File: src/rtl/cam_gen_pkg.sv
// -----------------------------------------------------------------------------
// cam_gen_pkg
// Shared definitions for the camera pattern generator:
//   state_e    - frame FSM states
//   MODE_*     - pattern mode encodings driven on the 'mode' input
//   BAR_COLOR  - RGB565 colour-bar palette, leftmost bar first
// -----------------------------------------------------------------------------
package cam_gen_pkg;

    typedef enum logic [2:0] {
        IDLE,
        VSYNC,
        VBP,
        LINE,
        HBLANK,
        VFP
    } state_e;

    localparam logic [1:0] MODE_RAMP  = 2'd0;
    localparam logic [1:0] MODE_BARS  = 2'd1;
    localparam logic [1:0] MODE_SOLID = 2'd2;
    localparam logic [1:0] MODE_BALL  = 2'd3;

    localparam logic [15:0] BAR_COLOR [8] = '{
        16'hFFFF, 16'hFFE0, 16'h07FF, 16'h07E0,
        16'hF81F, 16'hF800, 16'h001F, 16'h0000
    };

endpackage

File: src/rtl/cam_pattern_gen_if.sv
// -----------------------------------------------------------------------------
// cam_pattern_gen_if
// OV7670-style parallel video bus.
//   pclk  - pixel clock (receiver samples on rising edge)
//   vsync - frame sync, active high
//   href  - line valid, active high
//   data  - pixel byte, RGB565 high byte first
// master: the camera/source side; slave: the capture side.
// -----------------------------------------------------------------------------
interface cam_pattern_gen_if;
    logic       pclk;
    logic       vsync;
    logic       href;
    logic [7:0] data;

    modport master (output pclk, vsync, href, data);
    modport slave  (input  pclk, vsync, href, data);
endinterface

File: src/rtl/cam_pclk_div.sv
// -----------------------------------------------------------------------------
// cam_pclk_div
// Divides inclk down to the registered pixel clock and flags the inclk cycle
// in which pclk is about to be registered 1->0 (the "fall tick").
//   inclk_i     - system clock
//   res_i       - synchronous active-low reset (pclk returns to 1)
//   pclk_o      - pixel clock, toggles every PCLK_DIV/2 inclk cycles
//   fall_tick_o - high in the cycle whose closing edge drives pclk low
// -----------------------------------------------------------------------------
module cam_pclk_div #(
    parameter int PCLK_DIV = 16
) (
    input  logic inclk_i,
    input  logic res_i,
    output logic pclk_o,
    output logic fall_tick_o
);
    localparam int HALF = PCLK_DIV / 2;
    localparam int DW   = (HALF > 1) ? $clog2(HALF) : 1;

    logic [DW-1:0] cnt_q, cnt_d;
    logic          pclk_q, pclk_d;
    logic          wrap;

    assign wrap = (cnt_q == DW'(HALF - 1));

    always_comb begin
        cnt_d  = wrap ? '0 : cnt_q + 1'b1;
        pclk_d = wrap ? ~pclk_q : pclk_q;
    end

    // NOTE: state registers use non-blocking assignments so every flop samples
    // the pre-edge values, independent of statement order.
    always_ff @(posedge inclk_i) begin
        if (!res_i) begin
            cnt_q  <= '0;
            pclk_q <= 1'b1;
        end else begin
            cnt_q  <= cnt_d;
            pclk_q <= pclk_d;
        end
    end

    assign pclk_o      = pclk_q;
    assign fall_tick_o = wrap & pclk_q;
endmodule

File: src/rtl/cam_pattern_gen.sv
// -----------------------------------------------------------------------------
// cam_pattern_gen
// Synthesizable camera source emitting OV7670-style video with programmable
// timing and test patterns (ramp, colour bars, solid, square ball).
//   inclk, res          - system clock, synchronous active-low reset
//   enable              - run frames back to back while high
//   mode                - pattern select (see cam_gen_pkg MODE_*)
//   color, ball_color   - RGB565 background / ball colour
//   ball_x/_y/_size     - ball top-left pixel/line and side length
//   cam (master)        - pclk/vsync/href/data video bus
//   frame_done          - one-inclk pulse on the last VFP fall tick
//   busy                - high whenever a frame is in progress
// All state and video outputs move only on the pclk fall tick, so they are
// settled half a pclk period before the receiver's rising-edge sample.
// -----------------------------------------------------------------------------
module cam_pattern_gen
    import cam_gen_pkg::*;
#(
    parameter int PCLK_DIV   = 16,
    parameter int H_ACTIVE   = 640,
    parameter int H_BLANK    = 144,
    parameter int V_ACTIVE   = 480,
    parameter int VSYNC_PCLK = 320,
    parameter int VBP_PCLK   = 960,
    parameter int VFP_PCLK   = 3200
) (
    input  logic              inclk,
    input  logic              res,
    input  logic              enable,
    input  logic [1:0]        mode,
    input  logic [15:0]       color,
    input  logic [15:0]       ball_color,
    input  logic [9:0]        ball_x,
    input  logic [8:0]        ball_y,
    input  logic [7:0]        ball_size,
    cam_pattern_gen_if.master cam,
    output logic              frame_done,
    output logic              busy
);
    localparam int CNT_W = 16;
    localparam int BAR_W = (H_ACTIVE / 8 > 0) ? H_ACTIVE / 8 : 1;

    logic pclk, fall_tick;

    cam_pclk_div #(.PCLK_DIV(PCLK_DIV)) u_pclk_div (
        .inclk_i     (inclk),
        .res_i       (res),
        .pclk_o      (pclk),
        .fall_tick_o (fall_tick)
    );

    state_e           state_q, state_d;
    logic [CNT_W-1:0] cnt_q, cnt_d, len_m1;
    logic [8:0]       line_q, line_d;
    logic             latch, last;

    logic [1:0]  mode_q;
    logic [15:0] color_q, ball_color_q;
    logic [9:0]  ball_x_q;
    logic [8:0]  ball_y_q;
    logic [7:0]  ball_size_q;

    logic       vsync_q, href_q, frame_done_q, frame_done_d;
    logic [7:0] data_q, data_d;

    // Length of the current state in pclk periods, minus one.
    always_comb begin
        case (state_q)
            VSYNC:   len_m1 = CNT_W'(VSYNC_PCLK - 1);
            VBP:     len_m1 = CNT_W'(VBP_PCLK - 1);
            LINE:    len_m1 = CNT_W'(2 * H_ACTIVE - 1);
            HBLANK:  len_m1 = CNT_W'(2 * H_BLANK - 1);
            VFP:     len_m1 = CNT_W'(VFP_PCLK - 1);
            default: len_m1 = '0;
        endcase
    end

    assign last = (cnt_q == len_m1);

    always_comb begin
        // NOTE: every output of this block gets a default first so no path
        // leaves a variable unassigned, which would infer a latch.
        state_d      = state_q;
        cnt_d        = cnt_q;
        line_d       = line_q;
        latch        = 1'b0;
        frame_done_d = 1'b0;
        if (fall_tick) begin
            cnt_d = cnt_q + 1'b1;
            case (state_q)
                IDLE: begin
                    cnt_d = '0;
                    if (enable) begin
                        state_d = VSYNC;
                        latch   = 1'b1;
                    end
                end
                VSYNC: if (last) begin
                    state_d = VBP;
                    cnt_d   = '0;
                end
                VBP: if (last) begin
                    state_d = LINE;
                    cnt_d   = '0;
                    line_d  = '0;
                end
                LINE: if (last) begin
                    state_d = HBLANK;
                    cnt_d   = '0;
                end
                HBLANK: if (last) begin
                    cnt_d = '0;
                    if (line_q == 9'(V_ACTIVE - 1)) begin
                        state_d = VFP;
                    end else begin
                        state_d = LINE;
                        line_d  = line_q + 1'b1;
                    end
                end
                VFP: if (last) begin
                    cnt_d        = '0;
                    frame_done_d = 1'b1;
                    if (enable) begin
                        state_d = VSYNC;
                        latch   = 1'b1;
                    end else begin
                        state_d = IDLE;
                    end
                end
                default: state_d = IDLE;
            endcase
        end
    end

    // Pattern for the byte that will be on the bus after this edge. In LINE
    // the state counter is the byte index within the line.
    logic [10:0] byte_idx, px_x;
    logic [2:0]  bar_idx;
    logic        in_ball;
    logic [15:0] pixel;

    always_comb begin
        byte_idx = cnt_d[10:0];
        px_x     = {1'b0, byte_idx[10:1]};
        bar_idx  = 3'(px_x / 11'(BAR_W));
        // Widened sums so a ball near the frame edge never wraps back to 0.
        in_ball  = (px_x >= {1'b0, ball_x_q})
                && (px_x < ({1'b0, ball_x_q} + {3'b0, ball_size_q}))
                && ({1'b0, line_d} >= {1'b0, ball_y_q})
                && ({1'b0, line_d} < ({1'b0, ball_y_q} + {2'b0, ball_size_q}));
        pixel = 16'h0000;
        case (mode_q)
            MODE_BARS:  pixel = BAR_COLOR[bar_idx];
            MODE_SOLID: pixel = color_q;
            MODE_BALL:  pixel = in_ball ? ball_color_q : color_q;
            default:    pixel = 16'h0000;
        endcase
        data_d = 8'h00;
        if (state_d == LINE) begin
            if (mode_q == MODE_RAMP) data_d = byte_idx[7:0];
            else                     data_d = byte_idx[0] ? pixel[7:0] : pixel[15:8];
        end
    end

    always_ff @(posedge inclk) begin
        if (!res) begin
            state_q      <= IDLE;
            cnt_q        <= '0;
            line_q       <= '0;
            vsync_q      <= 1'b0;
            href_q       <= 1'b0;
            data_q       <= 8'h00;
            frame_done_q <= 1'b0;
            mode_q       <= MODE_RAMP;
            color_q      <= '0;
            ball_color_q <= '0;
            ball_x_q     <= '0;
            ball_y_q     <= '0;
            ball_size_q  <= '0;
        end else begin
            state_q      <= state_d;
            cnt_q        <= cnt_d;
            line_q       <= line_d;
            vsync_q      <= (state_d == VSYNC);
            href_q       <= (state_d == LINE);
            data_q       <= data_d;
            frame_done_q <= frame_done_d;
            // Frame configuration is frozen at VSYNC entry.
            if (latch) begin
                mode_q       <= mode;
                color_q      <= color;
                ball_color_q <= ball_color;
                ball_x_q     <= ball_x;
                ball_y_q     <= ball_y;
                ball_size_q  <= ball_size;
            end
        end
    end

    assign cam.pclk   = pclk;
    assign cam.vsync  = vsync_q;
    assign cam.href   = href_q;
    assign cam.data   = data_q;
    assign frame_done = frame_done_q;
    assign busy       = (state_q != IDLE);
endmodule

File: src/flat_wrapper.sv
// flat-port wrapper written by rule: the top's interface ports become plain ports
module cam_pattern_gen_flat import cam_gen_pkg::*;
#(
    parameter int PCLK_DIV   = 16,
    parameter int H_ACTIVE   = 640,
    parameter int H_BLANK    = 144,
    parameter int V_ACTIVE   = 480,
    parameter int VSYNC_PCLK = 320,
    parameter int VBP_PCLK   = 960,
    parameter int VFP_PCLK   = 3200
)
  (inclk, res, enable, mode, color, ball_color, ball_x, ball_y, ball_size, frame_done, busy, cam_pclk, cam_vsync, cam_href, cam_data);
  cam_pattern_gen_if cam_i ();
  input  logic inclk;
  input  logic res;
  input  logic enable;
  input  logic [1:0] mode;
  input  logic [15:0] color;
  input  logic [15:0] ball_color;
  input  logic [9:0] ball_x;
  input  logic [8:0] ball_y;
  input  logic [7:0] ball_size;
  output logic frame_done;
  output logic busy;
  output wire logic [$bits(cam_i.pclk)-1:0] cam_pclk;
  output wire logic [$bits(cam_i.vsync)-1:0] cam_vsync;
  output wire logic [$bits(cam_i.href)-1:0] cam_href;
  output wire logic [$bits(cam_i.data)-1:0] cam_data;
  assign cam_pclk = cam_i.pclk;
  assign cam_vsync = cam_i.vsync;
  assign cam_href = cam_i.href;
  assign cam_data = cam_i.data;
  cam_pattern_gen #(.PCLK_DIV(PCLK_DIV), .H_ACTIVE(H_ACTIVE), .H_BLANK(H_BLANK), .V_ACTIVE(V_ACTIVE), .VSYNC_PCLK(VSYNC_PCLK), .VBP_PCLK(VBP_PCLK), .VFP_PCLK(VFP_PCLK)) u_core (.inclk(inclk), .res(res), .enable(enable), .mode(mode), .color(color), .ball_color(ball_color), .ball_x(ball_x), .ball_y(ball_y), .ball_size(ball_size), .cam(cam_i), .frame_done(frame_done), .busy(busy));
endmodule
File: config.mk
export PLATFORM = asap7
export DESIGN_NAME = cam_pattern_gen_flat
export DESIGN_NICKNAME = d
export VERILOG_FILES = /design/src/rtl/cam_gen_pkg.sv /design/src/rtl/cam_pattern_gen_if.sv /design/src/rtl/cam_pclk_div.sv /design/src/rtl/cam_pattern_gen.sv /design/src/flat_wrapper.sv
export SDC_FILE = /design/constraint.sdc
export NUM_CORES = 1
export LEC_CHECK = 0
export BUFFER_PORTS_ARGS = -buffer_cell BUFx2_ASAP7_75t_R
export CAP_MARGIN = 30
export CORE_UTILIZATION = 30
export CORNER = BC
export DETAILED_ROUTE_END_ITERATION = 7
export MAX_ROUTING_LAYER = M5
export PLACE_DENSITY = 0.48
export SLEW_MARGIN = 0
export SYNTH_ARGS = -nofsm -noshare
export SYNTH_HDL_FRONTEND = slang
export SYNTH_SLANG_ARGS = --single-unit
File: constraint.sdc
# times in ps, capacitances in fF
create_clock -name inclk -period 750 [get_ports inclk]
set_input_delay 112.5 -clock inclk [delete_from_list [all_inputs] [get_ports inclk]]
set_output_delay 112.5 -clock inclk [all_outputs]
set_load 2 [all_outputs]
==> results of run 1 <==
[kinds of logic (layout without fill, tap and decap cells)]
logic type,count (synthesis),after routing
buffers and inverters,118,157
AND/OR/NAND/NOR,269,269
AO/OA/AOI/OAI,251,251
XOR/XNOR,25,25
flip-flops,104,104
adder cells (fa/ha/maj),23,23
[layer usage]
metal  global-route usage, %  part of all wire [%]  wire, um
M7                         -                     0         0
M6                         -                     0         0
M4                     1.767                   5.4       133
M3                     13.13                    46      1138
M2                     17.87                    47      1150
M5                     1.376                   1.9        48
[worst paths after layout]
path                             end  depth (start not counted)                  start
setup / recovery  u_core.cam.data[0]                         19  u_core.ball_size_q[0]
hold / removal      u_core.cnt_q[15]                          2       u_core.cnt_q[15]
setup reg to reg  u_core.cam.data[0]                         19  u_core.ball_size_q[0]
hold reg to reg     u_core.cnt_q[15]                          2       u_core.cnt_q[15]
[cell type report]
class | count | share of cell area [%]
clock buffers | 10 | 1.043
clock inverters | 4 | 0.3299
inverters | 64 | 2.547
multi-input cells | 568 | 59.68
flip-flops and latches | 104 | 27.45
well taps | 136 | 3.590
repair buffers | 79 | 5.358
[state kept, by name (all words and copies together) (netlist names), 2 cells and up]
signal and flops:
u_core.cnt_q 16, u_core.ball_color_q 16, u_core.color_q 16, u_core.ball_x_q 10
u_core.ball_size_q 8, u_core.ball_y_q 9, u_core.u_pclk_div.cnt_q 3, u_core.cam.data 8
u_core.mode_q 2, u_core.line_q 9, u_core.state_q 3
[stage by stage]
| step | power [mW] | hold slack (ps) | std cells | util, % | cell area [sq um] |
|---|---|---|---|---|---|
| after floorplan | 0.2303 | 46.31 | 790 | - | 103.3 |
| after global placement | 0.2387 | 47.63 | 950 | 32.00 | 108.8 |
| after detailed placement | 0.2387 | 48.03 | 951 | 32.04 | 109.0 |
| after CTS | 0.3500 | 49.30 | 965 | 32.49 | 110.5 |
| after global routing | 0.3571 | 50.71 | 965 | 32.49 | 110.5 |
| final | 0.3475 | 48.64 | 965 | 32.49 | 110.5 |
[cells in the mapped netlist (all sizes together)]
cell    instances
AND3           25
NOR3            5
AOI21          17
OA22            6
BUF            54
AO31            8
DFFHQN        104
AND2           40
NAND3           3
OAI21          22
AO32            2
AO21           30
OR4            18
OA33            1
AND5            4
AOI211          6
NOR2           18
AO22            4
OR5             3
XOR2            9
AO33            1
FA             11
OR2            35
AOI22           1
INV            64
NAND2          66
AO211          15
AOI221          9
OR3            30
OAI22           7
OA31            6
AO221           8
MAJ            12
AND4           22
OA21           32
OA211          76
XNOR2          16
[power by group]
| part | total [mW] | internal [mW] | leakage, nW | switching [mW] |
|---|---|---|---|---|
| sequential | 0.210 | 0.209 | 17.1 | 0.00148 |
| combinational | 0.0194 | 0.0102 | 56.0 | 0.00916 |
| clock | 0.118 | 0.0419 | 1.19 | 0.0758 |
| total | 0.347 | 0.261 | 74.3 | 0.0865 |
[critical path, delay by kind of cell, from the launching register on]
family	cells	cell delay [ps]
fa+ha+maj	8	174
simple gates	4	113
compound gates	3	53
flops	1	52
buf+inv	3	37
xor+xnor	1	28
==> flow_metrics.env, run 1 <==
export IMPL_yosysWarningCount=1
export IMPL_clock_skew_ps=4.844
export IMPL_maxCapViolations=0
export IMPL_place_congestion=0.6219
export IMPL_seq_area_sq_um=30.33
export IMPL_firstDrtPassIters=3
export IMPL_grt_max_degree=60
export IMPL_cts_resized=0
export IMPL_cp_common_cell="MAJx2"
export IMPL_slowest_delay_ps=52
export IMPL_multiInputGateArea_sq_um=65.93
export IMPL_final_nets=901
export IMPL_clock_sinks=104
export IMPL_syn_avg_cell_area_sq_um=0.1308
export IMPL_clk_latency_ps=52
export IMPL_ioPinCount=77
export IMPL_hold_path_class="flop to flop"
export IMPL_hold_buffers=0
export IMPL_yosys_area_top_type="DFFHQNx1"
export IMPL_vias_per_cell=7.713
export IMPL_path_cells="OR2x2, FAx1, INVx1, FAx1, INVx1, MAJx2, MAJx2, MAJx2, MAJx2, FAx1, XNOR2x2, INVx1, MAJx2, AOI21x1, NOR3x1, OR3x1, OR3x2, AO32x1, AOI221x1"
export IMPL_portBuffers=76
export IMPL_die_height_um=20.56
export IMPL_drive_gt1_share_pct=42.94
export IMPL_synthesis_area_sq_um=103.3
export IMPL_layout_commonest_cell="DFFHQNx1"
export IMPL_syn_to_final_growth_pct=6.915
export IMPL_die_x_um=20.56
export IMPL_slew_violations=0
export IMPL_crit_fanout=14
export IMPL_yosysSeqAreaShare_pct=29.35
export IMPL_outcome="completed"
export IMPL_synth_compound_area_share_pct=32.09
export IMPL_worstSetupEndpointType="flop"
export IMPL_place_ws_ps=283.1
export IMPL_crit_arrival_ps=514
export IMPL_fp_coreArea_sq_um=340.1
export IMPL_synth_simple_gate_area_share_pct=24.13
export IMPL_hold_viol=0
export IMPL_wire_per_inst_um=2.560
export IMPL_power_density_nw_per_um2=3146
export IMPL_postCtsSetupBuffers=0
export IMPL_path_clk_slew_ps=25
export IMPL_grt_overflow_total=0
export IMPL_dp_final_hpwl_mm=1.899
export IMPL_routed_wl_mm=2.470
export IMPL_start_util_pct=30.38
export IMPL_grt_pass1_wl_mm=3.756
export IMPL_worst_pin_slew_ps=170.0
export IMPL_ys_seq_elements=104
export IMPL_drt_iter0_drc=181
export IMPL_reg2reg_slack_ps=274
export IMPL_period_needed_ps=476.1
export IMPL_die_area_sq_um=422.6
export IMPL_grtUsageTotal_pct=9.110
export IMPL_insertedDiodeCount=0
export IMPL_slowest_stage="DFFHQNx1"
export IMPL_setup_violations=0
export IMPL_fmaxAchievable_mhz=2100
export IMPL_relSlewSlack_pct=46.88
export IMPL_drc=0
export IMPL_via_count=7443
export IMPL_cts_max_path_buffers=2
export IMPL_synthCells=790
export IMPL_synth_top_area_share_pct=29.35
export IMPL_synthAdderAreaFrac_pct=3.697
export IMPL_root_buffer="BUFx4"
export IMPL_synth_xor_xnor_area_share_pct=3.880
export IMPL_worst_slack_ps=273.9
export IMPL_crit_path_start_kind="flop"
export IMPL_setup_tns_ps=0
export IMPL_final_cell_mix="DFFHQNx1, OA211x2, BUFx2, NAND2x1, INVx1"
export IMPL_critical_path_class="flop to flop"
export IMPL_num_rows=68
export IMPL_num_fill_cells=1628
export IMPL_fin_crit_sh_pct=63.48
export IMPL_p_leak_nw=74.32
export IMPL_rsz0062_at_grt="no"
export IMPL_syn_nets=865
export IMPL_h_tree_depth=3
export IMPL_cts_tree="done"
export IMPL_peakVddDrop_uv=951.0
export IMPL_ant_nets=0
export IMPL_critPathRequiredTime_ps=788
export IMPL_grt_pass1_vias=6630
export IMPL_cts_made_buffers=9
export IMPL_ys_top_cells_by_area="DFFHQNx1, OA211x2, NAND2x1"
export IMPL_ys_types=45
export IMPL_synth_comb_area_leader="compound AO/OA/AOI/OAI gates"
Note: power is estimated with default switching activity, not from simulation.
==> inputs of run 2 (changes only) <==
- PLACE_DENSITY: 0.48 -> 0.5
- clock period: 750 -> 400 ps (I/O delays scaled with it)
==> flow_metrics.env, run 2 (synthesis results as in run 1) <==
export IMPL_outcome="complete, but fails checks"
export IMPL_violations="negative setup slack"
export IMPL_portBuffers=76
export IMPL_crit_fanout=6
export IMPL_fp_coreArea_sq_um=340.1
export IMPL_die_height_um=20.56
export IMPL_routed_wl_mm=2.512
export IMPL_hold_slack_ps=25.26
export IMPL_seq_area_sq_um=30.33
export IMPL_min_path_cells=2
export IMPL_period_needed_ps=439.1
export IMPL_crit_arrival_ps=479
export IMPL_hold_buffers=0
export IMPL_insertedDiodeCount=0
export IMPL_die_area_sq_um=422.6
export IMPL_detailed_place_area_sq_um=115.1
export IMPL_peakVddDrop_uv=2185
export IMPL_setup_violations=8
export IMPL_multiInputGateArea_sq_um=65.93
export IMPL_worst_slack_ps=-39.08
export IMPL_crit_path_start_kind="flop"
export IMPL_final_cell_mix="DFFHQNx1, BUFx2, OA211x2, BUFx3, NAND2x1"
export IMPL_cts_max_path_buffers=2
export IMPL_cts_tree="done"
export IMPL_critical_path_class="flop to flop"
export IMPL_clk_latency_ps=52
export IMPL_worst_pin_slew_ps=134.2
export IMPL_vias_per_cell=7.417
export IMPL_fin_cells=1040
export IMPL_clock_skew_ps=4.884
export IMPL_cp_common_cell="MAJx2"
export IMPL_rr_worst_depth=22
export IMPL_rsz0062_at_grt="yes"
export IMPL_relSlewSlack_pct=58.07
export IMPL_p_leak_nw=85.79
export IMPL_hold_viol=0
export IMPL_root_buffer="BUFx4"
export IMPL_ioPinCount=77
export IMPL_layout_commonest_cell="DFFHQNx1"
export IMPL_syn_to_final_growth_pct=14.39
export IMPL_num_fill_cells=1645
export IMPL_dp_final_hpwl_mm=1.996
export IMPL_drt_iter0_drc=183
export IMPL_power_density_nw_per_um2=6042
export IMPL_dp_cells=1020
export IMPL_biggestRegsByFlops="u_core.ball_color_q: 16 flops, u_core.cnt_q: 16 flops, u_core.color_q: 16 flops"
export IMPL_critPathRequiredTime_ps=440
export IMPL_path_clk_slew_ps=24
export IMPL_hold_path_class="input port to flop"
export IMPL_final_nets=974
export IMPL_ant_nets=0
export IMPL_start_util_pct=30.38
export IMPL_slowest_stage="DFFHQNx1"
export IMPL_wire_per_inst_um=2.415
export IMPL_drive_gt1_share_pct=47.90
export IMPL_drc=0
export IMPL_cts_made_buffers=9
export IMPL_design_area_sq_um=118.2
export IMPL_grt_max_degree=51
export IMPL_maxCapViolations=0
export IMPL_slew_violations=0
export IMPL_h_tree_depth=3
export IMPL_grt_pass1_wl_mm=3.821
export IMPL_worstSetupEndpointType="flop"
export IMPL_grtUsageTotal_pct=9.271
export IMPL_num_rows=68
export IMPL_die_x_um=20.56
export IMPL_fin_crit_sh_pct=109.8
export IMPL_via_count=7714
export IMPL_place_congestion=0.6060
export IMPL_grt_pass1_vias=7027
export IMPL_slowest_delay_ps=44
export IMPL_firstDrtPassIters=4
export IMPL_path_cells="BUFx3, OR2x2, FAx1, INVx1, FAx1, INVx1, MAJx2, MAJx2, MAJx2, MAJx2, FAx1, INVx1, AND2x2, AOI21x1, OAI22x1, OR4x1, OA21x2, OAI21x1, OR3x2, BUFx6f, AO211x2, AOI221x1"
export IMPL_clock_sinks=104
export IMPL_fmaxAchievable_mhz=2278
export IMPL_grt_overflow_total=0
-- run 2: changes by cell type in the layout (fill, tap and decap cells not counted), moves of 2 or more --
cell          change
INVx1             -2
INVx2             +2
BUFx24            +2
BUFx6f            +3
BUFx3            +70
BUFx2             +2
CKINVDCx5p33      +2
-- run 2: path summary, 6_finish.rpt --
| path | slack (ps) | start | to |
|---|---|---|---|
| setup / recovery | -39 | u_core.ball_size_q[0] | u_core.cam.data[4] |
| hold / removal | 25 | ball_size[2] | u_core.ball_size_q[2] |
| setup reg to reg | -39 | u_core.ball_size_q[0] | u_core.cam.data[4] |
| hold reg to reg | 48 | u_core.u_pclk_div.cnt_q[2] | u_core.u_pclk_div.cnt_q[2] |
-- run 2: final cells by class --
type,count,share of cell area [%]
Clock inverter,3,0.6044
Clock buffer,13,1.641
Multi-Input combinational cell,568,55.78
Tap cell,136,3.355
Sequential cell,104,25.66
Timing Repair Buffer,152,10.56
Inverter,64,2.405
-- run 2: timing repair --
action / 4_1_cts / 5_1_grt
cloned: 1 / 0
setup endpoints to repair: 8 / 8
gates resized for setup: 4 / 0
setup buffers: 2 / 1
pin swaps: 7 / 0
hold endpoints to repair: 0 / 0
-- run 2: metrics by stage --
| step | TNS [ps] | total power [mW] | setup WS, ps | utilization [%] |
|---|---|---|---|---|
| after floorplan | -269.1 | 0.4319 | -35.56 | - |
| after global placement | -292.7 | 0.4506 | -37.55 | 33.85 |
| after detailed placement | -323.4 | 0.4505 | -42.38 | 33.85 |
| after CTS | -293.7 | 0.7184 | -38.91 | 34.73 |
| after global routing | -448.0 | 0.7314 | -58.17 | 34.76 |
| final | -292.9 | 0.7142 | -39.08 | 34.76 |
-- run 2: power breakdown --
group	switching [mW]	total (mW)	leakage [nW]	internal, mW
sequential	0.00195	0.394	17.1	0.392
combinational	0.0186	0.0401	66.8	0.0215
clock	0.147	0.280	1.92	0.133
-- run 2: routing by layer --
| metal | part of all wire [%] | routed length, um | global-route usage (%) |
|---|---|---|---|
| M7 | 0 | 0 | - |
| M5 | 2.3 | 59 | 1.936 |
| M2 | 47 | 1190 | 18.18 |
| M4 | 4.4 | 111 | 1.266 |
| M6 | 0 | 0 | - |
| M3 | 46 | 1151 | 13.39 |
-- run 2: worst max-delay path: cells and delay by family (launching register included) --
family                   cells  cell delay (ps)
AO/OA/AOI/OAI                6               79
adder cells (fa/ha/maj)      7              150
buffers and inverters        5               68
flip-flops                   1               44
AND/OR/NAND/NOR              4               83
==> inputs of run 3 (changes only) <==
- RECOVER_POWER: default -> 50
==> flow_metrics.env, run 3 (synthesis results as in run 1) <==
export IMPL_outcome="complete, but fails checks"
export IMPL_violations="negative setup slack"
export IMPL_rsz0062_at_grt="yes"
export IMPL_place_ws_ps=-42.38
export IMPL_min_path_cells=2
export IMPL_vias_per_cell=7.390
export IMPL_ant_nets=0
export IMPL_ioPinCount=77
export IMPL_final_nets=974
export IMPL_die_x_um=20.56
export IMPL_place_congestion=0.6060
export IMPL_worstSetupEndpointType="flop"
export IMPL_dp_cells=1020
export IMPL_hold_path_class="input port to flop"
export IMPL_fin_crit_sh_pct=109.9
export IMPL_min_from="ball_size[2]"
export IMPL_setup_violations=8
export IMPL_hold_viol=0
export IMPL_via_count=7686
export IMPL_r2r_end="u_core.cam.data[4]"
export IMPL_crit_path_start_kind="flop"
export IMPL_p_leak_nw=85.15
export IMPL_insertedDiodeCount=0
export IMPL_multiInputGateArea_sq_um=65.92
export IMPL_syn_to_final_growth_pct=14.20
export IMPL_portBuffers=76
export IMPL_cts_tree="done"
export IMPL_h_tree_depth=3
export IMPL_final_util_pct=34.70
export IMPL_worst_slack_ps=-39.66
export IMPL_cts_made_buffers=9
export IMPL_grtUsageTotal_pct=9.271
export IMPL_grt_max_degree=51
export IMPL_clock_skew_ps=4.927
export IMPL_layout_commonest_cell="DFFHQNx1"
export IMPL_grt_pass1_wl_mm=3.821
export IMPL_hold_slack_ps=25.26
export IMPL_power_density_nw_per_um2=6051
export IMPL_start_util_pct=30.38
export IMPL_num_fill_cells=1648
export IMPL_period_needed_ps=439.7
export IMPL_cts_max_path_buffers=2
export IMPL_drc=0
export IMPL_worst_pin_slew_ps=134.1
export IMPL_num_rows=68
export IMPL_crit_fanout=6
export IMPL_path_clk_slew_ps=24
export IMPL_drt_iter0_drc=175
export IMPL_crit_arrival_ps=480
export IMPL_dp_final_hpwl_mm=1.996
export IMPL_fp_coreArea_sq_um=340.1
export IMPL_drive_gt1_share_pct=47.79
export IMPL_relSlewSlack_pct=58.09
export IMPL_rr_worst_depth=21
export IMPL_hold_buffers=0
export IMPL_die_area_sq_um=422.6
export IMPL_critPathRequiredTime_ps=440
export IMPL_routed_wl_mm=2.508
export IMPL_clock_sinks=104
export IMPL_grt_overflow_total=0
export IMPL_grt_pass1_vias=7027
export IMPL_root_buffer="BUFx4"
export IMPL_r2r_start="u_core.ball_size_q[0]"
export IMPL_slew_violations=0
export IMPL_peakVddDrop_uv=2170
export IMPL_critical_path_class="flop to flop"
export IMPL_min_to="u_core.ball_size_q[2]"
export IMPL_fmaxAchievable_mhz=2275
export IMPL_seq_area_sq_um=30.33
export IMPL_reg2reg_slack_ps=-40
export IMPL_biggestRegsByFlops="u_core.ball_color_q: 16 flops, u_core.cnt_q: 16 flops, u_core.color_q: 16 flops"
export IMPL_die_height_um=20.56
export IMPL_clk_latency_ps=52
export IMPL_fin_cells=1040
export IMPL_firstDrtPassIters=4
export IMPL_final_cell_mix="DFFHQNx1, BUFx2, OA211x2, NAND2x1, INVx1"
export IMPL_p_total_mw=0.7140
export IMPL_wire_per_inst_um=2.412
export IMPL_maxCapViolations=0
-- run 3: changes by cell type in the layout (fill, tap and decap cells not counted) --
cell / change
BUFx2: +13
AO21x1: +1
BUFx3: -13
AO21x2: -1
-- run 3: routing by layer --
metal	global-route usage, %	routed length [um]	part of all wire (%)	vias to the layer above
M2	18.18	1186	47	4300
M3	13.39	1148	46	267
M6	-	0	0	0
M7	-	0	0	-
M5	1.936	59	2.4	0
M4	1.266	115	4.6	68
M1	-	-	-	3051
-- run 3: worst max-delay path by stage --
stage | start | endpoint | cells after the start
floorplan | u_core.ball_size_q[0] | u_core.cam.data[5] | 21
global placement | u_core.ball_size_q[0] | u_core.cam.data[1] | 18
detailed placement | u_core.ball_size_q[0] | u_core.cam.data[1] | 18
CTS | u_core.ball_size_q[0] | u_core.cam.data[4] | 21
global route | u_core.ball_size_q[0] | u_core.cam.data[3] | 21
finish | u_core.ball_size_q[0] | u_core.cam.data[4] | 21
-- run 3: critical path, cell delays in order (launching register included) --
cell and delay (ps):
DFFHQNx1 44, BUFx3 17, OR2x2 17, FAx1 15
INVx1 12, FAx1 21, INVx1 9, MAJx2 20
MAJx2 20, MAJx2 19, MAJx2 20, FAx1 21
XNOR2x2 28, INVx2 9, MAJx2 23, AOI21x1 11
NOR3x1 12, OR3x1 28, OR3x2 32, BUFx6f 18
AO211x2 18, AOI221x1 12
-- run 3: metrics by stage --
| stage | instance area (sq um) | TNS, ps |
|---|---|---|
| 2_1_floorplan | 103.4 | -269.1 |
| 3_3_place_gp | 115.1 | -292.7 |
| 3_5_place_dp | 115.1 | -323.4 |
| 4_1_cts | 118.1 | -293.7 |
| 5_1_grt | 118.0 | -448.0 |
| 6_report | 118.0 | -297.2 |
-- run 3: layout make-up --
cell class                      count  share of cell area [%]
Multi-Input combinational cell    568                   55.86
Sequential cell                   104                   25.70
Timing Repair Buffer              152                   10.42
Tap cell                          136                   3.361
Inverter                           64                   2.409
Clock buffer                       13                   1.643
Clock inverter                      3                  0.6055
-- run 3: report_power, final --
| part | internal [mW] | switching, mW | leakage (nW) |
|---|---|---|---|
| logic | 0.0213 | 0.0186 | 66.1 |
| registers | 0.392 | 0.00195 | 17.1 |
| clock network | 0.133 | 0.147 | 1.92 |
| total | 0.546 | 0.168 | 85.2 |
-- run 3: what timing repair did --
item / in CTS / in global routing
setup buffers: 2 / 1
cloned: 1 / 0
gates resized for setup: 4 / 0
endpoints found under the setup margin: 8 / 8
pin swaps: 7 / 0
